The PDK used here is ASAP7 with modified .lib files: the timing, capacitance and power values were changed, while the .lef, .gds and wire RC files are unchanged. All results below are for the modified .lib, and differ from what the original PDK gives.

File: config.mk
export PLATFORM = asap7
export DESIGN_NAME = partial_sum_accumulator_flat
export DESIGN_NICKNAME = d
export VERILOG_FILES = /design/src/rtl/armflow_acc_pkg.sv /design/src/rtl/partial_sum_accumulator_if.sv /design/src/rtl/customAdder33_22.sv /design/src/rtl/partial_sum_accumulator.sv /design/src/flat_wrapper.sv
export SDC_FILE = /design/constraint.sdc
export NUM_CORES = 1
export LEC_CHECK = 0
export BUFFER_PORTS_ARGS = -buffer_cell BUFx2_ASAP7_75t_R
export CAP_MARGIN = 20
export CORE_ASPECT_RATIO = 1.25
export CORE_MARGIN = 2
export CORE_UTILIZATION = 50
export CORNER = TC
export CTS_CLUSTER_DIAMETER = 15
export DETAILED_ROUTE_END_ITERATION = 8
export GPL_TIMING_DRIVEN = 0
export PLACE_DENSITY = 0.78
export SLEW_MARGIN = 30
export SYNTH_ARGS = -nofsm -noshare
export SYNTH_HDL_FRONTEND = slang
export SYNTH_SLANG_ARGS = --single-unit
export TC_NLDM_LIB_FILES = /design/modified/asap7sc7p5t_AO_RVT_TT_nldm_211120.lib /design/modified/asap7sc7p5t_INVBUF_RVT_TT_nldm_220122.lib /design/modified/asap7sc7p5t_OA_RVT_TT_nldm_211120.lib /design/modified/asap7sc7p5t_SIMPLE_RVT_TT_nldm_211120.lib /design/modified/asap7sc7p5t_SEQ_RVT_TT_nldm_220123.lib
File: constraint.sdc
# times in ps, capacitances in fF
create_clock -name clk -period 510 [get_ports clk]
set_input_delay 51 -clock clk [delete_from_list [all_inputs] [get_ports clk]]
set_output_delay 51 -clock clk [all_outputs]
set_load 0.5 [all_outputs]
File: src/rtl/armflow_acc_pkg.sv
// -----------------------------------------------------------------------------
// armflow_acc_pkg
//   Shared constants and types for the partial-sum accumulator.
//
//   ACC_W   : accumulator / result width (33)
//   TERM_W  : width of one input term (11)
//   SUM_W   : adder result width, accumulator plus one carry bit (34)
//   CNT_W   : term counter width; wide enough for the largest legal job (255)
//   state_t : FSM state encoding shared by the RTL and anything observing it
// -----------------------------------------------------------------------------
package armflow_acc_pkg;

   localparam int ACC_W  = 33;
   localparam int TERM_W = 11;
   localparam int SUM_W  = ACC_W + 1;
   localparam int CNT_W  = 8;

   typedef enum logic [1:0] {
      IDLE  = 2'd0,
      ACCUM = 2'd1,
      DONE  = 2'd2
   } state_t;

endpackage : armflow_acc_pkg

File: src/rtl/partial_sum_accumulator_if.sv
// -----------------------------------------------------------------------------
// partial_sum_accumulator_if
//   Bundles the control, term-stream and result signals of the accumulator.
//
//   start     : one-cycle pulse that begins a job (master -> slave)
//   init_val  : seed loaded into the accumulator on start (master -> slave)
//   in_valid  : term beat offered (master -> slave)
//   in_ready  : accumulator can take a term (slave -> master)
//   in_data   : term value (master -> slave)
//   out_valid : result available (slave -> master)
//   out_ready : result consumer ready (master -> slave)
//   out_sum   : accumulator value (slave -> master)
//   out_ovf   : some addition of the job carried out of the top bit
//   busy      : a job is in progress or its result is pending
//
//   Handshake: a transfer happens on a rising clk edge where valid && ready
//   are both high. A source keeps data stable while valid is high and not yet
//   accepted; ready never depends combinationally on the matching valid.
//
//   Modports: master = job issuer / term source / result sink,
//             slave  = the accumulator.
// -----------------------------------------------------------------------------
interface partial_sum_accumulator_if;
   import armflow_acc_pkg::*;

   logic              start;
   logic [ACC_W-1:0]  init_val;
   logic              in_valid;
   logic              in_ready;
   logic [TERM_W-1:0] in_data;
   logic              out_valid;
   logic              out_ready;
   logic [ACC_W-1:0]  out_sum;
   logic              out_ovf;
   logic              busy;

   modport master (
      output start, init_val, in_valid, in_data, out_ready,
      input  in_ready, out_valid, out_sum, out_ovf, busy
   );

   modport slave (
      input  start, init_val, in_valid, in_data, out_ready,
      output in_ready, out_valid, out_sum, out_ovf, busy
   );

endinterface : partial_sum_accumulator_if

File: src/rtl/customAdder33_22.sv
// -----------------------------------------------------------------------------
// customAdder33_22
//   Unsigned adder of a 33-bit accumulator and a zero-extended 11-bit term,
//   producing the full 34-bit sum so the carry out of bit 32 is visible.
//
//   A   : accumulator operand (33 bits)
//   B   : term operand (11 bits, zero-extended internally)
//   Sum : A + B with carry in bit 33
// -----------------------------------------------------------------------------
module customAdder33_22
   import armflow_acc_pkg::*;
(
   input  logic [ACC_W-1:0]  A,
   input  logic [TERM_W-1:0] B,
   output logic [SUM_W-1:0]  Sum
);

   assign Sum = {1'b0, A} + {{(SUM_W - TERM_W){1'b0}}, B};

endmodule : customAdder33_22

File: src/rtl/partial_sum_accumulator.sv
// -----------------------------------------------------------------------------
// partial_sum_accumulator
//   Accumulates NUM_TERMS 11-bit terms onto a 33-bit seed. A start pulse loads
//   the seed and opens a job (from any state, discarding whatever was going
//   on); each accepted term is added; after the last term the result is held
//   on out_sum/out_ovf with out_valid until it is taken.
//
//   Build option: define PSA_SATURATE_EN to clamp the accumulator at all-ones
//   on carry-out instead of wrapping. out_ovf behaves the same either way.
//
//   Parameters:
//     NUM_TERMS : terms per job, 1..255
//   Ports:
//     clk       : clock, rising edge
//     rst_n     : asynchronous active-low reset
//     bus       : partial_sum_accumulator_if.slave (start/init, term stream,
//                 result, busy)
//     dbg_state : current FSM state for observation
// -----------------------------------------------------------------------------
module partial_sum_accumulator
   import armflow_acc_pkg::*;
#(
   parameter int NUM_TERMS = 8
) (
   input  logic                            clk,
   input  logic                            rst_n,
   partial_sum_accumulator_if.slave        bus,
   output state_t                          dbg_state
);

   // Counter value held while the final beat of a job is being accepted.
   localparam logic [CNT_W-1:0] LAST_IDX = CNT_W'(NUM_TERMS - 1);

`ifdef PSA_SATURATE_EN
   localparam logic [ACC_W-1:0] ACC_MAX = {ACC_W{1'b1}};
`endif

   state_t            state;
   state_t            state_nxt;
   logic [ACC_W-1:0]  acc;
   logic [ACC_W-1:0]  acc_upd;
   logic [CNT_W-1:0]  cnt;
   logic              ovf;
   logic [SUM_W-1:0]  sum;
   logic              carry;
   logic              accept;
   logic              in_ready_int;
   logic              out_valid_int;
   logic              busy_int;

   // ---------------------------------------------------------------------
   // Adder: the only arithmetic element in the block.
   // ---------------------------------------------------------------------
   customAdder33_22 u_adder (
      .A   (acc),
      .B   (bus.in_data),
      .Sum (sum)
   );

   assign carry = sum[SUM_W-1];

   // in_ready depends only on registered state and start, never on in_valid.
   // A start in ACCUM takes priority over a beat offered in the same cycle.
   assign in_ready_int = (state == ACCUM) && !bus.start;
   assign accept       = bus.in_valid && in_ready_int;

   // Value written into the accumulator for an accepted beat.
   always_comb begin
`ifdef PSA_SATURATE_EN
      // Once clamped, every further non-zero term carries out again and
      // re-clamps, so the accumulator stays pinned for the rest of the job.
      acc_upd = carry ? ACC_MAX : sum[ACC_W-1:0];
`else
      acc_upd = sum[ACC_W-1:0];
`endif
   end

   // ---------------------------------------------------------------------
   // FSM: state register
   // ---------------------------------------------------------------------
   always_ff @(posedge clk or negedge rst_n) begin
      if (!rst_n) begin
         state <= IDLE;
      end else begin
         state <= state_nxt;
      end
   end

   // ---------------------------------------------------------------------
   // FSM: next state and decoded outputs
   // ---------------------------------------------------------------------
   always_comb begin
      state_nxt     = state;
      out_valid_int = 1'b0;
      busy_int      = 1'b0;

      case (state)
         IDLE: begin
            state_nxt = IDLE;
         end
         ACCUM: begin
            busy_int = 1'b1;
            if (accept && (cnt == LAST_IDX)) begin
               state_nxt = DONE;
            end
         end
         DONE: begin
            busy_int      = 1'b1;
            out_valid_int = 1'b1;
            if (bus.out_ready) begin
               state_nxt = IDLE;
            end
         end
         default: begin
            state_nxt = IDLE;
         end
      endcase

      // A new job overrides whatever the current state would do next.
      if (bus.start) begin
         state_nxt = ACCUM;
      end
   end

   // ---------------------------------------------------------------------
   // Datapath: accumulator, term counter, sticky overflow
   // ---------------------------------------------------------------------
   always_ff @(posedge clk or negedge rst_n) begin
      if (!rst_n) begin
         acc <= '0;
         cnt <= '0;
         ovf <= 1'b0;
      end else if (bus.start) begin
         acc <= bus.init_val;
         cnt <= '0;
         ovf <= 1'b0;
      end else if (accept) begin
         acc <= acc_upd;
         cnt <= cnt + CNT_W'(1);
         if (carry) begin
            ovf <= 1'b1;
         end
      end
   end

   // ---------------------------------------------------------------------
   // Outputs
   // ---------------------------------------------------------------------
   assign bus.in_ready  = in_ready_int;
   assign bus.out_valid = out_valid_int;
   assign bus.busy      = busy_int;
   assign bus.out_sum   = acc;
   assign bus.out_ovf   = ovf;
   assign dbg_state     = state;

endmodule : partial_sum_accumulator

File: src/flat_wrapper.sv
// flat-port wrapper written by rule: the top's interface ports become plain ports
module partial_sum_accumulator_flat import armflow_acc_pkg::*;
#(
   parameter int NUM_TERMS = 8
)
  (clk, rst_n, dbg_state, bus_start, bus_init_val, bus_in_valid, bus_in_data, bus_out_ready, bus_in_ready, bus_out_valid, bus_out_sum, bus_out_ovf, bus_busy);
  partial_sum_accumulator_if bus_i ();
  input  logic clk;
  input  logic rst_n;
  output state_t dbg_state;
  input wire logic [$bits(bus_i.start)-1:0] bus_start;
  input wire logic [$bits(bus_i.init_val)-1:0] bus_init_val;
  input wire logic [$bits(bus_i.in_valid)-1:0] bus_in_valid;
  input wire logic [$bits(bus_i.in_data)-1:0] bus_in_data;
  input wire logic [$bits(bus_i.out_ready)-1:0] bus_out_ready;
  output wire logic [$bits(bus_i.in_ready)-1:0] bus_in_ready;
  output wire logic [$bits(bus_i.out_valid)-1:0] bus_out_valid;
  output wire logic [$bits(bus_i.out_sum)-1:0] bus_out_sum;
  output wire logic [$bits(bus_i.out_ovf)-1:0] bus_out_ovf;
  output wire logic [$bits(bus_i.busy)-1:0] bus_busy;
  assign bus_i.start = bus_start;
  assign bus_i.init_val = bus_init_val;
  assign bus_i.in_valid = bus_in_valid;
  assign bus_i.in_data = bus_in_data;
  assign bus_i.out_ready = bus_out_ready;
  assign bus_in_ready = bus_i.in_ready;
  assign bus_out_valid = bus_i.out_valid;
  assign bus_out_sum = bus_i.out_sum;
  assign bus_out_ovf = bus_i.out_ovf;
  assign bus_busy = bus_i.busy;
  partial_sum_accumulator #(.NUM_TERMS(NUM_TERMS)) u_core (.clk(clk), .rst_n(rst_n), .bus(bus_i), .dbg_state(dbg_state));
endmodule
File: asap7_excerpts/config.mk
# From asap7/config.mk (excerpt)
# The design's config.mk overrides what is set with ?=.
export DONT_USE_CELLS          = *x1p*_ASAP7* *xp*_ASAP7*
export DONT_USE_CELLS          += SDF* ICG*
export IO_PLACER_H             ?= M4
export IO_PLACER_V             ?= M5
export PLACE_DENSITY ?= 0.60
export MIN_ROUTING_LAYER       ?= M2
export MIN_CLK_ROUTING_LAYER   ?= M4
export MAX_ROUTING_LAYER       ?= M7
File: asap7_excerpts/tech.lef
# From asap7/lef/asap7_tech_1x_201209.lef (excerpt)
LAYER M2
  TYPE ROUTING ;
  DIRECTION HORIZONTAL ;
  WIDTH 0.018 ;
  PITCH 0.045 0.036 ;
END M2
LAYER M3
  TYPE ROUTING ;
  DIRECTION VERTICAL ;
  PITCH 0.036 ;
  WIDTH 0.018 ;
END M3
LAYER M4
  TYPE ROUTING ;
  DIRECTION HORIZONTAL ;
  PITCH 0.048 ;
  WIDTH 0.024 ;
END M4
LAYER M5
  TYPE ROUTING ;
  DIRECTION VERTICAL ;
  PITCH 0.048 ;
  WIDTH 0.024 ;
END M5
LAYER M6
  TYPE ROUTING ;
  DIRECTION HORIZONTAL ;
  PITCH 0.064 ;
  WIDTH 0.032 ;
END M6
LAYER M7
  TYPE ROUTING ;
  DIRECTION VERTICAL ;
  PITCH 0.064 ;
  WIDTH 0.032 ;
  TYPE ROUTING ;
  DIRECTION VERTICAL ;
END M7
# From asap7/lef/asap7sc7p5t_28_R_1x_220121a.lef (excerpt)
SITE asap7sc7p5t
  CLASS CORE ;
  SIZE 0.054 BY 0.270 ;
END asap7sc7p5t
File: asap7_excerpts/setRC.tcl
# From asap7/setRC.tcl (excerpt)
# kohm/um and fF/um, for estimates until the routed wires are extracted.
set_layer_rc -layer M2 -resistance 4.62311E-02 -capacitance 1.84542E-01
set_layer_rc -layer M3 -resistance 3.63251E-02 -capacitance 1.53955E-01
set_layer_rc -layer M4 -resistance 2.03083E-02 -capacitance 1.89434E-01
set_layer_rc -layer M5 -resistance 1.93005E-02 -capacitance 1.71593E-01
set_layer_rc -layer M6 -resistance 1.18619E-02 -capacitance 1.76146E-01
set_layer_rc -layer M7 -resistance 1.25311E-02 -capacitance 1.47030E-01
set_wire_rc -signal -resistance 3.23151E-02 -capacitance 1.73323E-01
set_wire_rc -clock -resistance 5.13971E-02 -capacitance 1.44549E-01
File: asap7_excerpts/modified/cells.lib
/* modified .lib: these are not the original PDK's values */
/* Excerpt of the modified library that the flow read. It holds, for a selection of cell families,
   the type with the most instances after synthesis (run 1). Some cells of the worst setup path
   after layout (run 1) are included. Delay tables are given for some arcs of that path, cut to the
   rows and columns near its slews and loads. Where several tables fit an arc's edges, the slowest
   sets its delay; tables that set no delay on this path are left out. Further tables are examples,
   with their first few index points only. All files have the units and conditions of the first.
   Other cells, attributes and tables are omitted. */
/* /design/modified/asap7sc7p5t_AO_RVT_TT_nldm_211120.lib (modified) */
library (asap7sc7p5t_AO_RVT_TT_nldm_211120) {
  delay_model : table_lookup;
  capacitive_load_unit (1,ff);
  leakage_power_unit : "1pW";
  time_unit : "1ps";
  voltage_unit : "1V";
  nom_voltage : 0.7;
  lu_table_template (delay_template_7x7_x1) {
    variable_1 : input_net_transition;
    variable_2 : total_output_net_capacitance;
  }
  power_lut_template (power_template_7x7_x1) {
    variable_1 : input_transition_time;
    variable_2 : total_output_net_capacitance;
  }
  cell (AO21x1_ASAP7_75t_R) {
    area : 0.08748;
    leakage_power () {
      value : 100.706;
    }
    pin (Y) {
      direction : output;
      function : "(A1 * A2) + (B)";
      max_capacitance : 46.08;
      internal_power () {
        related_pin : "B";
        when : "(!A1 * !A2)";
        rise_power (power_template_7x7_x1) {
          index_1 ("5, 10, 20");
          index_2 ("0.72, 1.44");
          values ( \
            "0.186983, 0.194483", \
            "0.179287, 0.186363", \
            "0.171747, 0.17771" \
          );
        }
      }
    }
    pin (A1) {
      direction : input;
      capacitance : 0.767314;
      rise_capacitance : 0.767314;
      fall_capacitance : 0.755521;
    }
    pin (A2) {
      direction : input;
      capacitance : 0.786628;
      rise_capacitance : 0.786628;
      fall_capacitance : 0.786062;
    }
    pin (B) {
      direction : input;
      capacitance : 0.787617;
      rise_capacitance : 0.779024;
      fall_capacitance : 0.787617;
    }
  }
  cell (AO21x2_ASAP7_75t_R) {
    area : 0.10206;
    pin (Y) {
      direction : output;
      function : "(A1 * A2) + (B)";
      max_capacitance : 92.16;
      timing () {
        related_pin : "B";
        timing_sense : positive_unate;
        timing_type : combinational;
        when : "(!A1 * A2)";
        cell_fall (delay_template_7x7_x1) {
          index_1 ("10, 20, 40");
          index_2 ("1.44, 2.88, 5.76, 11.52");
          values ( \
            "36.2161, 40.9529, 48.7761, 62.4917", \
            "39.6976, 44.467, 52.2936, 66.0083", \
            "46.4065, 51.1175, 58.8879, 72.6441" \
          );
        }
      }
    }
    pin (A1) {
      direction : input;
      capacitance : 0.767748;
      rise_capacitance : 0.767748;
      fall_capacitance : 0.757297;
    }
    pin (A2) {
      direction : input;
      capacitance : 0.789084;
      rise_capacitance : 0.789084;
      fall_capacitance : 0.788529;
    }
    pin (B) {
      direction : input;
      capacitance : 0.789975;
      rise_capacitance : 0.779984;
      fall_capacitance : 0.789975;
    }
  }
  cell (AO32x1_ASAP7_75t_R) {
    area : 0.11664;
    pin (Y) {
      direction : output;
      function : "(A1 * A2 * A3) + (B1 * B2)";
      max_capacitance : 46.08;
      timing () {
        related_pin : "A1";
        timing_sense : positive_unate;
        timing_type : combinational;
        when : "(A2 * A3 * B1 * !B2)";
        cell_fall (delay_template_7x7_x1) {
          index_1 ("10, 20");
          index_2 ("0.72, 1.44");
          values ( \
            "37.9879, 42.5669", \
            "41.2888, 45.8872" \
          );
        }
      }
    }
    pin (A1) {
      direction : input;
      capacitance : 0.693311;
      rise_capacitance : 0.687945;
      fall_capacitance : 0.693311;
    }
    pin (A2) {
      direction : input;
      capacitance : 0.575283;
      rise_capacitance : 0.575283;
      fall_capacitance : 0.570191;
    }
    pin (A3) {
      direction : input;
      capacitance : 0.642151;
      rise_capacitance : 0.642151;
      fall_capacitance : 0.63625;
    }
    pin (B1) {
      direction : input;
      capacitance : 0.61141;
      rise_capacitance : 0.61141;
      fall_capacitance : 0.611391;
    }
    pin (B2) {
      direction : input;
      capacitance : 0.553564;
      rise_capacitance : 0.553564;
      fall_capacitance : 0.545754;
    }
  }
}
/* /design/modified/asap7sc7p5t_INVBUF_RVT_TT_nldm_220122.lib (modified) */
library (asap7sc7p5t_INVBUF_RVT_TT_nldm_211120) {
  lu_table_template (delay_template_7x7_x1) {
    variable_1 : input_net_transition;
    variable_2 : total_output_net_capacitance;
  }
  cell (BUFx2_ASAP7_75t_R) {
    area : 0.0729;
    leakage_power () {
      value : 103.684;
    }
    pin (Y) {
      direction : output;
      function : "A";
      max_capacitance : 92.16;
    }
    pin (A) {
      direction : input;
      capacitance : 0.619764;
      rise_capacitance : 0.619764;
      fall_capacitance : 0.619707;
    }
  }
  cell (BUFx6f_ASAP7_75t_R) {
    area : 0.1458;
    pin (Y) {
      direction : output;
      function : "A";
      max_capacitance : 184.32;
      timing () {
        related_pin : "A";
        timing_sense : positive_unate;
        timing_type : combinational;
        cell_rise (delay_template_7x7_x1) {
          index_1 ("80, 160, 320");
          index_2 ("5.76, 11.52");
          values ( \
            "60.0232, 67.7005", \
            "76.2112, 84.2794", \
            "96.919, 105.846" \
          );
        }
      }
    }
    pin (A) {
      direction : input;
      capacitance : 1.39533;
      rise_capacitance : 1.39396;
      fall_capacitance : 1.39533;
    }
  }
  cell (INVx1_ASAP7_75t_R) {
    area : 0.04374;
    leakage_power () {
      value : 24.0446;
    }
    pin (Y) {
      direction : output;
      function : "!A";
      max_capacitance : 46.08;
      timing () {
        related_pin : "A";
        timing_sense : negative_unate;
        timing_type : combinational;
        cell_rise (delay_template_7x7_x1) {
          index_1 ("5, 10");
          index_2 ("0.72, 1.44, 2.88");
          values ( \
            "8.35765, 11.9079, 18.8464", \
            "10.5262, 14.0552, 20.9486" \
          );
        }
      }
    }
    pin (A) {
      direction : input;
      capacitance : 0.706718;
      rise_capacitance : 0.706718;
      fall_capacitance : 0.706398;
    }
  }
}
/* /design/modified/asap7sc7p5t_OA_RVT_TT_nldm_211120.lib (modified) */
library (asap7sc7p5t_OA_RVT_TT_nldm_211120) {
  lu_table_template (delay_template_7x7_x1) {
    variable_1 : input_net_transition;
    variable_2 : total_output_net_capacitance;
  }
  cell (OAI21x1_ASAP7_75t_R) {
    area : 0.11664;
    leakage_power () {
      value : 117.671;
    }
    pin (Y) {
      direction : output;
      function : "(!A1 * !A2) + (!B)";
      max_capacitance : 46.08;
      timing () {
        related_pin : "A1";
        timing_sense : negative_unate;
        timing_type : combinational;
        cell_rise (delay_template_7x7_x1) {
          index_1 ("5, 10, 20");
          index_2 ("0.72, 1.44, 2.88");
          values ( \
            "11.3648, 14.4995, 20.7209", \
            "13.0335, 16.1997, 22.4604", \
            "16.4947, 19.8253, 26.1077" \
          );
        }
      }
    }
    pin (A1) {
      direction : input;
      capacitance : 1.1124;
      rise_capacitance : 1.1124;
      fall_capacitance : 1.09705;
    }
    pin (A2) {
      direction : input;
      capacitance : 0.952497;
      rise_capacitance : 0.952497;
      fall_capacitance : 0.952422;
    }
    pin (B) {
      direction : input;
      capacitance : 1.25069;
      rise_capacitance : 1.24855;
      fall_capacitance : 1.25069;
    }
  }
}
/* /design/modified/asap7sc7p5t_SIMPLE_RVT_TT_nldm_211120.lib (modified) */
library (asap7sc7p5t_SIMPLE_RVT_TT_nldm_211120) {
  lu_table_template (delay_template_7x7_x1) {
    variable_1 : input_net_transition;
    variable_2 : total_output_net_capacitance;
  }
  power_lut_template (power_template_7x7_x1) {
    variable_1 : input_transition_time;
    variable_2 : total_output_net_capacitance;
  }
  cell (AND2x2_ASAP7_75t_R) {
    area : 0.08748;
    leakage_power () {
      value : 107.846;
    }
    pin (Y) {
      direction : output;
      function : "(A * B)";
      max_capacitance : 92.16;
    }
    pin (A) {
      direction : input;
      capacitance : 0.492993;
      rise_capacitance : 0.492993;
      fall_capacitance : 0.479505;
    }
    pin (B) {
      direction : input;
      capacitance : 0.536848;
      rise_capacitance : 0.536546;
      fall_capacitance : 0.536848;
    }
  }
  cell (AND3x1_ASAP7_75t_R) {
    area : 0.08748;
    pin (Y) {
      direction : output;
      function : "(A * B * C)";
      max_capacitance : 46.08;
      timing () {
        related_pin : "C";
        timing_sense : positive_unate;
        timing_type : combinational;
        cell_rise (delay_template_7x7_x1) {
          index_1 ("10, 20, 40");
          index_2 ("0.72, 1.44");
          values ( \
            "43.7119, 50.4481", \
            "46.8644, 53.5829", \
            "52.0879, 58.9712" \
          );
        }
      }
    }
    pin (A) {
      direction : input;
      capacitance : 0.60155;
      rise_capacitance : 0.600884;
      fall_capacitance : 0.60155;
    }
    pin (B) {
      direction : input;
      capacitance : 0.564075;
      rise_capacitance : 0.564075;
      fall_capacitance : 0.551923;
    }
    pin (C) {
      direction : input;
      capacitance : 0.563336;
      rise_capacitance : 0.563336;
      fall_capacitance : 0.550063;
    }
  }
  cell (MAJx2_ASAP7_75t_R) {
    area : 0.13122;
    leakage_power () {
      value : 98.3205;
    }
    pin (Y) {
      direction : output;
      function : "(A * B) + (A * C) + (B * C)";
      max_capacitance : 92.16;
      timing () {
        related_pin : "A";
        timing_sense : positive_unate;
        timing_type : combinational;
        cell_rise (delay_template_7x7_x1) {
          index_1 ("5, 10, 20");
          index_2 ("1.44, 2.88");
          values ( \
            "22.6788, 26.703", \
            "24.2225, 28.2388", \
            "27.6077, 31.6083" \
          );
        }
      }
    }
    pin (A) {
      direction : input;
      capacitance : 0.830689;
      rise_capacitance : 0.830183;
      fall_capacitance : 0.830689;
    }
    pin (B) {
      direction : input;
      capacitance : 1.56752;
      rise_capacitance : 1.55509;
      fall_capacitance : 1.56752;
    }
    pin (C) {
      direction : input;
      capacitance : 1.33302;
      rise_capacitance : 1.33302;
      fall_capacitance : 1.33187;
    }
  }
  cell (NAND2x1_ASAP7_75t_R) {
    area : 0.08748;
    leakage_power () {
      value : 41.9683;
    }
    pin (Y) {
      direction : output;
      function : "(!A) + (!B)";
      max_capacitance : 46.08;
      timing () {
        related_pin : "A";
        timing_sense : negative_unate;
        timing_type : combinational;
        cell_rise (delay_template_7x7_x1) {
          index_1 ("5, 10");
          index_2 ("0.72, 1.44, 2.88");
          values ( \
            "12.245, 15.7427, 22.5649", \
            "14.2691, 17.8817, 24.6811" \
          );
        }
      }
    }
    pin (A) {
      direction : input;
      capacitance : 1.37635;
      rise_capacitance : 1.37635;
      fall_capacitance : 1.32602;
    }
    pin (B) {
      direction : input;
      capacitance : 1.37656;
      rise_capacitance : 1.37449;
      fall_capacitance : 1.37656;
    }
  }
  cell (NOR2x1_ASAP7_75t_R) {
    area : 0.08748;
    leakage_power () {
      value : 34.4664;
    }
    pin (Y) {
      direction : output;
      function : "(!A * !B)";
      max_capacitance : 46.08;
      timing () {
        related_pin : "A";
        timing_sense : negative_unate;
        timing_type : combinational;
        cell_rise (delay_template_7x7_x1) {
          index_1 ("5, 10");
          index_2 ("0.72, 1.44, 2.88");
          values ( \
            "11.5852, 15.0874, 21.9867", \
            "13.4621, 16.9919, 23.9271" \
          );
        }
      }
    }
    pin (A) {
      direction : input;
      capacitance : 1.02139;
      rise_capacitance : 0.983018;
      fall_capacitance : 1.02139;
    }
    pin (B) {
      direction : input;
      capacitance : 1.03752;
      rise_capacitance : 1.03752;
      fall_capacitance : 1.035;
    }
  }
  cell (OR3x1_ASAP7_75t_R) {
    area : 0.08748;
    leakage_power () {
      value : 47.4175;
    }
    pin (Y) {
      direction : output;
      function : "(A) + (B) + (C)";
      max_capacitance : 46.08;
      timing () {
        related_pin : "A";
        timing_sense : positive_unate;
        timing_type : combinational;
        cell_rise (delay_template_7x7_x1) {
          index_1 ("10, 20, 40");
          index_2 ("1.44, 2.88");
          values ( \
            "18.7563, 24.8142", \
            "21.754, 27.8185", \
            "25.7648, 31.8535" \
          );
        }
      }
    }
    pin (A) {
      direction : input;
      capacitance : 0.680235;
      rise_capacitance : 0.680235;
      fall_capacitance : 0.677824;
    }
    pin (B) {
      direction : input;
      capacitance : 0.636021;
      rise_capacitance : 0.623004;
      fall_capacitance : 0.636021;
    }
    pin (C) {
      direction : input;
      capacitance : 0.63635;
      rise_capacitance : 0.622119;
      fall_capacitance : 0.63635;
    }
  }
  cell (TIEHIx1_ASAP7_75t_R) {
    area : 0.04374;
    leakage_power () {
      value : 0.464721;
    }
    pin (H) {
      direction : output;
      function : "1";
    }
  }
  cell (XNOR2x2_ASAP7_75t_R) {
    area : 0.16038;
    leakage_power () {
      value : 106.442;
    }
    pin (Y) {
      direction : output;
      function : "(A * B) + (!A * !B)";
      max_capacitance : 92.16;
      timing () {
        related_pin : "B";
        timing_sense : negative_unate;
        timing_type : combinational;
        when : "!A";
        cell_fall (delay_template_7x7_x1) {
          index_1 ("20, 40, 80, 160");
          index_2 ("1.44, 2.88");
          values ( \
            "60.7987, 66.594", \
            "67.0373, 72.8249", \
            "75.9878, 81.7336", \
            "88.5647, 94.332" \
          );
        }
      }
      internal_power () {
        related_pin : "B";
        when : "!A";
        rise_power (power_template_7x7_x1) {
          index_1 ("5, 10, 20");
          index_2 ("1.44, 2.88");
          values ( \
            "0.793299, 0.805997", \
            "0.786886, 0.799057", \
            "0.777441, 0.789612" \
          );
        }
      }
    }
    pin (A) {
      direction : input;
      capacitance : 1.19637;
      rise_capacitance : 1.19112;
      fall_capacitance : 1.19637;
    }
    pin (B) {
      direction : input;
      capacitance : 1.15663;
      rise_capacitance : 1.15663;
      fall_capacitance : 1.028;
    }
  }
}
/* /design/modified/asap7sc7p5t_SEQ_RVT_TT_nldm_220123.lib (modified) */
library (asap7sc7p5t_SEQ_RVT_TT_nldm_220123) {
  lu_table_template (delay_template_7x7) {
    variable_1 : input_net_transition;
    variable_2 : total_output_net_capacitance;
  }
  power_lut_template (passive_power_template_7x1) {
    variable_1 : input_transition_time;
  }
  cell (DFFASRHQNx1_ASAP7_75t_R) {
    area : 0.37908;
    leakage_power () {
      value : 147.163;
    }
    pin (QN) {
      direction : output;
      function : "IQN";
      max_capacitance : 46.08;
      timing () {
        related_pin : "CLK";
        timing_sense : non_unate;
        timing_type : rising_edge;
        cell_rise (delay_template_7x7) {
          index_1 ("20, 40, 80, 160");
          index_2 ("2.88, 5.76");
          values ( \
            "89.7202, 107.772", \
            "96.855, 114.912", \
            "106.97, 125.027", \
            "120.71, 138.77" \
          );
        }
      }
    }
    pin (CLK) {
      direction : input;
      capacitance : 0.435125;
      rise_capacitance : 0.435125;
      fall_capacitance : 0.43343;
      internal_power () {
        when : "(!D * !RESETN * !SETN * !QN)";
        rise_power (passive_power_template_7x1) {
          index_1 ("5, 10, 20");
          values ( \
            "0.339108, 0.335417, 0.32922" \
          );
        }
      }
    }
    pin (D) {
      direction : input;
      capacitance : 0.527978;
      rise_capacitance : 0.527978;
      fall_capacitance : 0.52523;
    }
    pin (RESETN) {
      direction : input;
      capacitance : 0.695403;
      rise_capacitance : 0.695403;
      fall_capacitance : 0.693085;
    }
    pin (SETN) {
      direction : input;
      capacitance : 1.01468;
      rise_capacitance : 1.01261;
      fall_capacitance : 1.01468;
    }
    ff (IQN,IQNN) {
      clear : "!SETN";
      clocked_on : "CLK";
      next_state : "!D";
      preset : "!RESETN";
    }
  }
}
(results with the modified .lib)
; Cells and area after synthesis (run 1), for the excerpt's cell types
[synth_cells_by_type]
columns = cell_type, count, area_um2
row1 = INVx1, 56, 2.449
row2 = DFFASRHQNx1, 44, 16.680
row3 = AO21x1, 43, 3.762
row4 = OR3x1, 28, 2.449
row5 = XNOR2x2, 18, 2.887
row6 = AO32x1, 18, 2.100
row7 = AND2x2, 18, 1.575
row8 = AND3x1, 14, 1.225
row9 = NOR2x1, 14, 1.225
row10 = NAND2x1, 13, 1.137
row11 = BUFx2, 13, 0.948
row12 = OAI21x1, 11, 1.283
row13 = MAJx2, 4, 0.525
row14 = BUFx6f, 1, 0.146
row15 = AO21x2, 1, 0.102
row16 = TIEHIx1, 1, 0.044
row17 = other types (21), 89, 11.154
row18 = total, 386, 49.689

; Worst setup path after layout (run 1), arc by arc
; Loads are pin plus wire capacitance. Wire resistance can move a delay away from a plain table lookup.
[layout_launch]
path_kind = register to register
launch_clk_at_ps = 107.7
[layout_path_arcs]
columns = cell_type, arc, edge_in_out, wire_delay_in_ps, in_slew_ps, fanout, load_fF, arc_delay_ps, out_arrival_ps
row1 = DFFASRHQNx1, CLK to QN, rise to rise, 0.0, 45.1, 4, 3.81, 103.8, 211.5
row2 = XNOR2x2, B to Y, rise to fall, 0.5, 62.0, 2, 1.77, 73.3, 285.3
row3 = AND2x4, A to Y, fall to fall, 0.1, 22.0, 2, 1.92, 43.9, 329.2
row4 = AO32x1, A1 to Y, fall to fall, 0.1, 14.8, 1, 0.87, 40.5, 369.8
row5 = AO21x2, B to Y, fall to fall, 0.1, 17.5, 3, 3.82, 45.8, 415.7
row6 = AOI21x1, A2 to Y, fall to rise, 0.7, 29.2, 4, 6.10, 50.8, 467.3
row7 = BUFx6f, A to Y, rise to rise, 0.9, 85.3, 5, 7.20, 62.3, 530.5
row8 = OR3x1, A to Y, rise to rise, 1.9, 31.4, 2, 2.12, 26.8, 559.2
row9 = AND3x1, C to Y, rise to rise, 0.1, 23.8, 1, 0.81, 48.7, 608.0
row10 = AO221x1, C to Y, rise to rise, 0.1, 25.8, 1, 0.66, 33.0, 641.1
[layout_capture]
arrival_time_ps = 641.1
required_ps = 599.1
slack_ps = -42.1

(results with the modified .lib)
==> flow_summary.json, run 1 <==
{
  "cts_buffer_depth": 2,
  "drt_iter0_markers": 116,
  "cts_tree": "done",
  "ys.warnings.count": 1,
  "design_area_um2": 64.69,
  "ir_drop_mv": 2.279,
  "cp-start-kind": "flip-flop",
  "clk_latency_ps": 109,
  "fin_setup_tns_ps": -574.5,
  "path_clk_slew_ps": 47,
  "yosys_register_bits": 44,
  "place_congestion": 0.5994,
  "start_util_pct": 51.95,
  "setup_viol": 20,
  "r2r-start": "u_core.bus.out_sum[6]",
  "report.final.slew_viol_count": 0,
  "violations": "setup timing",
  "final_common_cell": "BUFx2",
  "io_buffers": 85,
  "status": "finished with violations",
  "grt_overflow": 0,
  "power.total_mw": 0.4089,
  "layout_min_cycle_time_ps": 552.1,
  "slew_headroom_pct": 62.76,
  "place_ws_ps": -42.85,
  "route.detailed.drc": 0,
  "cts_max_level": 2,
  "grt_start_max_net_pins": 20,
  "antennaDiodeCount": 0,
  "synthArstFlopShare_pct": 100.0,
  "drive_gt1_share_pct": 40.07,
  "crit_slowest_cell": "DFFASRHQNx1",
  "final_cell_mix": "BUFx2 (130), INVx1 (55), DFFASRHQNx1 (44), TIEHIx1 (44), AO21x1 (43)",
  "rsz0062_at_grt": "yes",
  "syn-cell-area_um2": 49.69,
  "fin_skew_ps": 6.904,
  "clock_sinks": 44,
  "worstSetupPathType": "reg2reg",
  "crit_chain": "XNOR2x2 -> AND2x4 -> AO32x1 -> AO21x2 -> AOI21x1 -> BUFx6f -> OR3x1 -> AND3x1 -> AO221x1",
  "ant_nets": 0,
  "dpl.hpwl_mm": 1.038,
  "critPathArrivalTime_ps": 641,
  "firstDrtPassIters": 4,
  "ys_seq_area_share_pct": 33.57,
  "grt_use_total_pct": 8.080,
  "power_leakage_nw": 28.62,
  "powerDensity_nw_per_um2": 6321,
  "ios": 88,
  "crit_required_ps": 599,
  "fillCellCount": 531,
  "multi_input_area_um2": 29.38,
  "fin_nets": 613,
  "die_h_um": 15.15,
  "routed_via_density": 6.925,
  "final_cells": 644,
  "wl_m3_um": 695,
  "grt_pass1_vias": 4232,
  "die_area_um2": 195.6,
  "hp-start": "bus_init_val[29]",
  "grt_pass1_wl_mm": 2.087,
  "worst_slack_ps": -42.07,
  "via_count": 4460,
  "synth-main-ff-cell": "DFFASRHQNx1",
  "startpoint": "u_core.bus.out_sum[6]",
  "path_max_fanout": 5,
  "syn-instance-count": 386,
  "core-area_um2": 95.64,
  "die_x_um": 12.92,
  "end_kind": "flip-flop",
  "area_growth_pct": 30.19,
  "drt-total-wl_mm": 1.335,
  "wl_m2_um": 431,
  "avgSynthCellArea_um2": 0.1287,
  "dp.cells": 596,
  "tightest_slew_ps": 119.2,
  "drv_cap": 0,
  "synth.distinct_cells": 37,
  "area.sequential_um2": 16.68,
  "dr_wl_m4_um": 138,
  "cpPeakStageDelay_ps": 104,
  "cts_root_buffer": "BUFx4",
  "period_share_pct": 108.2,
  "place_area_um2": 60.52,
  "hold_class": "in2reg",
  "numCtsBuffers": 5,
  "finalHoldViolCount": 0,
  "detail_route.wl_per_cell_um": 2.073,
  "max_freq_mhz": 1811,
  "fp-row-count": 40
}
critical path: cells and delay by family, from the launching register on:
kind | cells | cell delay (ps)
DFF | 1 | 104
buffers and inverters | 1 | 62
AOI/OAI and AO/OA | 4 | 170
xor gates and xnor gates | 1 | 73
and+or+nand+nor | 3 | 119
cell type report:
cell class,count,area share [%]
tie cells,44,2.975
well taps,80,3.606
repair buffers,127,14.87
multi-input cells,266,45.41
clock inverters,3,0.3155
inverters,57,3.899
plain buffers,18,2.344
flip-flops and latches,44,25.78
clock buffers,5,0.7888
final timing paths:
path                                     endpoint  slack, ps  cells after the start
min in group asynchronous  u_core.bus.out_sum[30]         23                      4
setup / recovery           u_core.bus.out_sum[12]        -42                      9
setup reg to reg           u_core.bus.out_sum[12]        -42                      9
hold / removal             u_core.bus.out_sum[29]          2                      3
max in group asynchronous           u_core.cnt[1]        386                      5
hold reg to reg                u_core.bus.out_ovf         81                      1
state kept, by name, summed over array words and instances (netlist names):
register and cells:
u_core.cnt 8, u_core.bus.out_sum 33, u_core.dbg_state 2, u_core.bus.out_ovf 1
timing repair:
| action | in CTS | in global routing |
|---|---|---|
| endpoints found under the setup margin | 25 | 26 |
| pin swaps | 4 | 7 |
| setup buffers | 3 | 2 |
| hold buffers | 33 | 1 |
| gates resized for setup | 7 | 3 |
| gates cloned | 1 | 0 |
| hold endpoints to repair | 45 | 1 |
Yosys cell counts, drive strengths merged, types with 7 or more instances:
cell	instances	area, µm²
XNOR2	19	3.062
AND3	14	1.225
AO32	18	2.100
NOR2	14	1.225
OR3	28	2.449
AO22	12	1.575
AND2	19	1.720
OR4	9	0.9185
OR5	7	0.8165
DFFASRHQN	44	16.68
OR2	9	0.7873
OA211	9	1.050
INV	57	2.508
BUF	18	1.443
AO21	44	3.864
OAI21	11	1.283
NAND2	13	1.137
cells by family (layout without fill, tap and decap cells):
kind of cell,Yosys count,after routing,share of synthesized area [%]
XOR/XNOR,21,21,6.808
adder cells (fa/ha/maj),5,5,1.467
AND/OR/NAND/NOR,126,126,24.44
other,1,44,0.08803
buffers and inverters,75,210,7.952
AO/OA/AOI/OAI,114,114,25.67
flip-flops,44,44,33.57
where the power goes:
part	internal (mW)	switching, mW
Clock	0.0364	0.0357
Combinational	0.127	0.0785
Sequential	0.115	0.0162
Total	0.278	0.130
per-stage QoR:
step,hold slack (ps),util [%]
floorplan,23.91,-
global route,0.1547,67.64
CTS,0.4825,67.16
finish,1.650,67.64
detailed placement,60.36,63.28
global placement,81.78,62.90
metal layers:
| layer | share of wire (%) | GRT usage [%] |
|---|---|---|
| M4 | 10 | 2.628 |
| M2 | 32 | 16.07 |
| M5 | 5.2 | 2.413 |
| M3 | 52 | 17.92 |
| M7 | 0 | 0 |
| M6 | 0 | 0 |
(Power assumes the default switching activity.)
==> run 2: changes to the inputs <==
Settings changed: CTS_CLUSTER_SIZE set to 8, PLACE_DENSITY 0.78 to 0.76.
Clock period 510 ps to 660 ps, I/O delays scaled along.
(results with the modified .lib)
==> flow_summary.json, run 2 (synthesis results as in run 1) <==
{
  "status": "finished, final reports clean",
  "power_leakage_nw": 26.25,
  "route.detailed.drc": 0,
  "grt_use_total_pct": 8.005,
  "path_clk_slew_ps": 45,
  "hold_class": "in2reg",
  "grt_pass1_vias": 4072,
  "cp-start-kind": "flip-flop",
  "timing.hold.ws_ps": 6.526,
  "end_kind": "flip-flop",
  "cts_max_level": 2,
  "start_util_pct": 51.95,
  "dpl.hpwl_mm": 1.043,
  "place_congestion": 0.5796,
  "setup_viol": 0,
  "powerDensity_nw_per_um2": 4866,
  "die_h_um": 15.15,
  "ios": 88,
  "drt_iter0_markers": 109,
  "rsz0062_at_grt": "no",
  "clock_sinks": 44,
  "period_share_pct": 86.42,
  "fp-row-count": 40,
  "area_growth_pct": 24.03,
  "layout_min_cycle_time_ps": 570.4,
  "grt_overflow": 0,
  "drive_gt1_share_pct": 35.47,
  "path_max_fanout": 10,
  "final_cells": 610,
  "crit_required_ps": 742,
  "critPathArrivalTime_ps": 652,
  "worstSetupPathType": "reg2reg",
  "slew_headroom_pct": 63.42,
  "fillCellCount": 553,
  "firstDrtPassIters": 4,
  "numCtsBuffers": 5,
  "design_area_um2": 61.63,
  "final_common_cell": "BUFx2",
  "finalHoldViolCount": 0,
  "fin_skew_ps": 6.938,
  "detail_route.wl_per_cell_um": 2.189,
  "cts_buffer_depth": 2,
  "report.final.slew_viol_count": 0,
  "grt_start_max_net_pins": 20,
  "max_freq_mhz": 1753,
  "drt-total-wl_mm": 1.335,
  "tightest_slew_ps": 117.1,
  "cts_tree": "done",
  "ir_drop_mv": 1.471,
  "routed_via_density": 7.084,
  "grt_pass1_wl_mm": 2.042,
  "fin_setup_tns_ps": 0,
  "postCtsSetupBuffers": 0,
  "io_buffers": 85,
  "die_x_um": 12.92,
  "clk_latency_ps": 108,
  "largest_reg_flops": 33,
  "antennaDiodeCount": 0,
  "fin_nets": 581,
  "cts_root_buffer": "BUFx4",
  "drv_cap": 0,
  "dp.cells": 596,
  "ant_nets": 0,
  "core-area_um2": 95.64,
  "final_cell_mix": "BUFx2 (105), INVx1 (56), DFFASRHQNx1 (44), TIEHIx1 (44), AO21x1 (43)",
  "place_area_um2": 60.46,
  "via_count": 4321,
  "die_area_um2": 195.6
}
==> run 2: cell count changes in the layout (fill, tap and decap cells not counted), moves of 2 or more <==
cell | previous run | this run
AND2x4 | 3 | 1
INVx2 | 3 | 1
BUFx3 | 10 | 5
BUFx6f | 4 | 2
BUFx2 | 130 | 105
AND2x2 | 16 | 18
==> run 2: path summary, 6_finish.rpt <==
kind	start	cells past startpoint	slack, ps	end
setup reg to reg	u_core.bus.out_sum[6]	9	90	u_core.bus.out_ovf
hold reg to reg	u_core.bus.out_ovf	1	80	u_core.bus.out_ovf
min in group asynchronous	rst_n	3	11	u_core.bus.out_sum[30]
setup / recovery	u_core.bus.out_sum[6]	9	90	u_core.bus.out_ovf
max in group asynchronous	rst_n	4	550	u_core.cnt[0]
hold / removal	bus_init_val[30]	3	7	u_core.bus.out_sum[30]
==> run 2: cell type report <==
| cell class | count | area, µm² | share of cell area, % |
|---|---|---|---|
| buffer | 18 | 1.443 | 2.342 |
| clock buffer | 5 | 0.5103 | 0.8280 |
| clock inverter | 1 | 0.07290 | 0.1183 |
| inverter | 57 | 2.508 | 4.069 |
| multi-input combinational | 266 | 29.01 | 47.08 |
| sequential | 44 | 16.68 | 27.06 |
| tap | 80 | 2.333 | 3.785 |
| tie | 44 | 1.925 | 3.123 |
| timing repair buffer | 95 | 7.144 | 11.59 |
==> run 2: metal layers <==
layer  part of all wire (%)  GRT usage (%)  wire length [µm]  up-vias
M1                        -              -                 -     1620
M5                      5.7          2.763                76        0
M4                      9.7          2.343               130       67
M2                       33          15.89               444     2314
M6                        0              0                 0        0
M3                       51          17.69               683      320
M7                        0              0                 0        -
==> run 2: power breakdown <==
part,switching (mW),internal [mW]
combinational,0.0582,0.0888
clock,0.0251,0.0263
sequential,0.0127,0.0888
total,0.0960,0.204
==> run 2: stage by stage <==
step                util [%]  power [mW]  setup slack, ps
global placement       62.84      0.2471            104.1
CTS                    64.44      0.2994            93.06
global route           64.44      0.3076            81.83
finish                 64.44      0.2999            89.62
floorplan                  -      0.2131            137.3
detailed placement     63.22      0.2493            99.36
==> run 2: timing repair <==
item / 4_1_cts / 5_1_grt
resized for setup: 0 / 0
endpoints found under the setup margin: 0 / 0
hold buffers: 8 / 0
endpoints found under the hold margin: 17 / 0
==> run 2: critical path, stage by stage, from the launching register on <==
cell and delay (ps):
DFFASRHQNx1 110, XNOR2x2 66, AND2x4 40, AND5x2 59, AO21x2 47, AOI21x1 38, BUFx3 72, OR3x1 44
OR4x1 46, AOI21x1 19
==> run 3: changes to the inputs <==
Settings changed: CORE_UTILIZATION 50 to 60, PLACE_DENSITY 0.76 to 0.88.
(results with the modified .lib)
==> flow_summary.json, run 3 (synthesis results as in run 1) <==
{
  "grt_use_total_pct": 9.095,
  "r2r_slack_ps": 85,
  "cpPeakStageDelay_ps": 117,
  "cts_resized": 0,
  "hp-start": "bus_init_val[23]",
  "grt_pass1_wl_mm": 2.036,
  "tightest_slew_ps": 118.2,
  "slew_headroom_pct": 63.06,
  "report.final.slew_viol_count": 0,
  "firstDrtPassIters": 4,
  "status": "finished, final reports clean",
  "numCtsBuffers": 5,
  "finalHoldViolCount": 0,
  "powerDensity_nw_per_um2": 4696,
  "dr_wl_m4_um": 157,
  "postCtsSetupBuffers": 0,
  "fin_nets": 598,
  "path_clk_slew_ps": 74,
  "period_share_pct": 87.19,
  "path_max_fanout": 10,
  "start_util_pct": 61.82,
  "setup_viol": 0,
  "cts_buffer_depth": 2,
  "power_leakage_nw": 26.96,
  "cp-start-kind": "flip-flop",
  "worstSetupPathType": "reg2reg",
  "crit_required_ps": 742,
  "final_common_cell": "BUFx2",
  "reg2regPathDepth": 9,
  "antennaDiodeCount": 0,
  "ir_drop_mv": 1.307,
  "dpl.hpwl_mm": 1.044,
  "io_buffers": 85,
  "critPathArrivalTime_ps": 657,
  "wl_m3_um": 712,
  "clock_sinks": 44,
  "route.detailed.drc": 0,
  "die_h_um": 14.17,
  "clk_latency_ps": 109,
  "cts_tree": "done",
  "detail_route.wl_per_cell_um": 2.158,
  "r2r-start": "u_core.bus.out_sum[6]",
  "area_growth_pct": 26.00,
  "drt_iter0_markers": 112,
  "final_cell_mix": "BUFx2 (127), INVx1 (56), DFFASRHQNx1 (44), TIEHIx1 (44), AO21x1 (43)",
  "fp-row-count": 37,
  "grt_pass1_vias": 4139,
  "dp.cells": 590,
  "cts_root_buffer": "BUFx2",
  "max_freq_mhz": 1738,
  "cts_max_level": 2,
  "place_congestion": 0.6045,
  "startpoint": "u_core.bus.out_sum[6]",
  "drive_gt1_share_pct": 37.59,
  "crit_chain": "XNOR2x2 -> AND2x4 -> AND5x2 -> AO21x2 -> AOI21x1 -> BUFx3 -> OR3x1 -> OR4x1 -> AOI21x1",
  "grt_start_max_net_pins": 20,
  "crit_slowest_cell": "DFFASRHQNx1",
  "die_x_um": 12.14,
  "hold_class": "in2reg",
  "grt_overflow": 0,
  "layout_min_cycle_time_ps": 575.5,
  "fin_skew_ps": 11.47,
  "drt-total-wl_mm": 1.342,
  "end_kind": "flip-flop",
  "ios": 88,
  "min_path_cells": 3,
  "die_area_um2": 172.1,
  "wl_m2_um": 393,
  "largest_reg_flops": 33,
  "via_count": 4520,
  "ant_nets": 0,
  "core-area_um2": 80.38,
  "rsz0062_at_grt": "no",
  "cts_hold_buf": 10,
  "drv_cap": 0,
  "fin_setup_tns_ps": 0,
  "timing.hold.ws_ps": 6.114,
  "crit_path_frequent_cell": "AOI21x1",
  "routed_via_density": 7.267,
  "final_cells": 622
}
## run 3: metal layers
metal	track usage (%)	part of all wire, %	up-vias
M1	-	-	1655
M2	16.99	29	2425
M3	20.44	53	368
M4	3.238	12	72
M5	3.371	5.9	0
M6	0	0	0
M7	0	0	-
## run 3: path summary, 6_finish.rpt
check                                         end
max                            u_core.bus.out_ovf
min                        u_core.bus.out_sum[23]
max reg2reg                    u_core.bus.out_ovf
min reg2reg                    u_core.bus.out_ovf
max in group asynchronous           u_core.cnt[0]
min in group asynchronous  u_core.bus.out_sum[30]
## run 3: final cells by class
type / count / area (µm²)
clock inverter: 2 / 0.1312
sequential: 44 / 16.68
tap: 74 / 2.158
clock buffer: 5 / 0.3645
buffer: 18 / 1.443
tie: 44 / 1.925
inverter: 57 / 2.508
timing repair buffer: 112 / 8.384
multi-input combinational: 266 / 29.01
fill: 443 / 17.77
## run 3: critical path, delay by kind of cell, from the launching register on
kind | cells | cell delay, ps
XOR/XNOR | 1 | 66
flip-flops | 1 | 117
buffers and inverters | 1 | 71
AND/OR/NAND/NOR | 4 | 188
AO/OA/AOI/OAI | 3 | 104
## run 3: per-stage QoR
step / power [mW] / util (%) / setup WS, ps / cell area, µm²
global placement: 0.2464 / 74.55 / 106.0 / 59.92
finish: 0.2940 / 77.89 / 84.53 / 62.61
detailed placement: 0.2493 / 75.00 / 98.52 / 60.29
global route: 0.3022 / 77.89 / 75.22 / 62.61
CTS: 0.2908 / 76.53 / 89.50 / 61.51
floorplan: 0.2131 / - / 137.3 / 51.57
## run 3: report_power, final
| group | internal, mW | switching (mW) |
|---|---|---|
| logic | 0.0911 | 0.0592 |
| clock network | 0.0163 | 0.0259 |
| registers | 0.0888 | 0.0126 |
| total | 0.196 | 0.0977 |
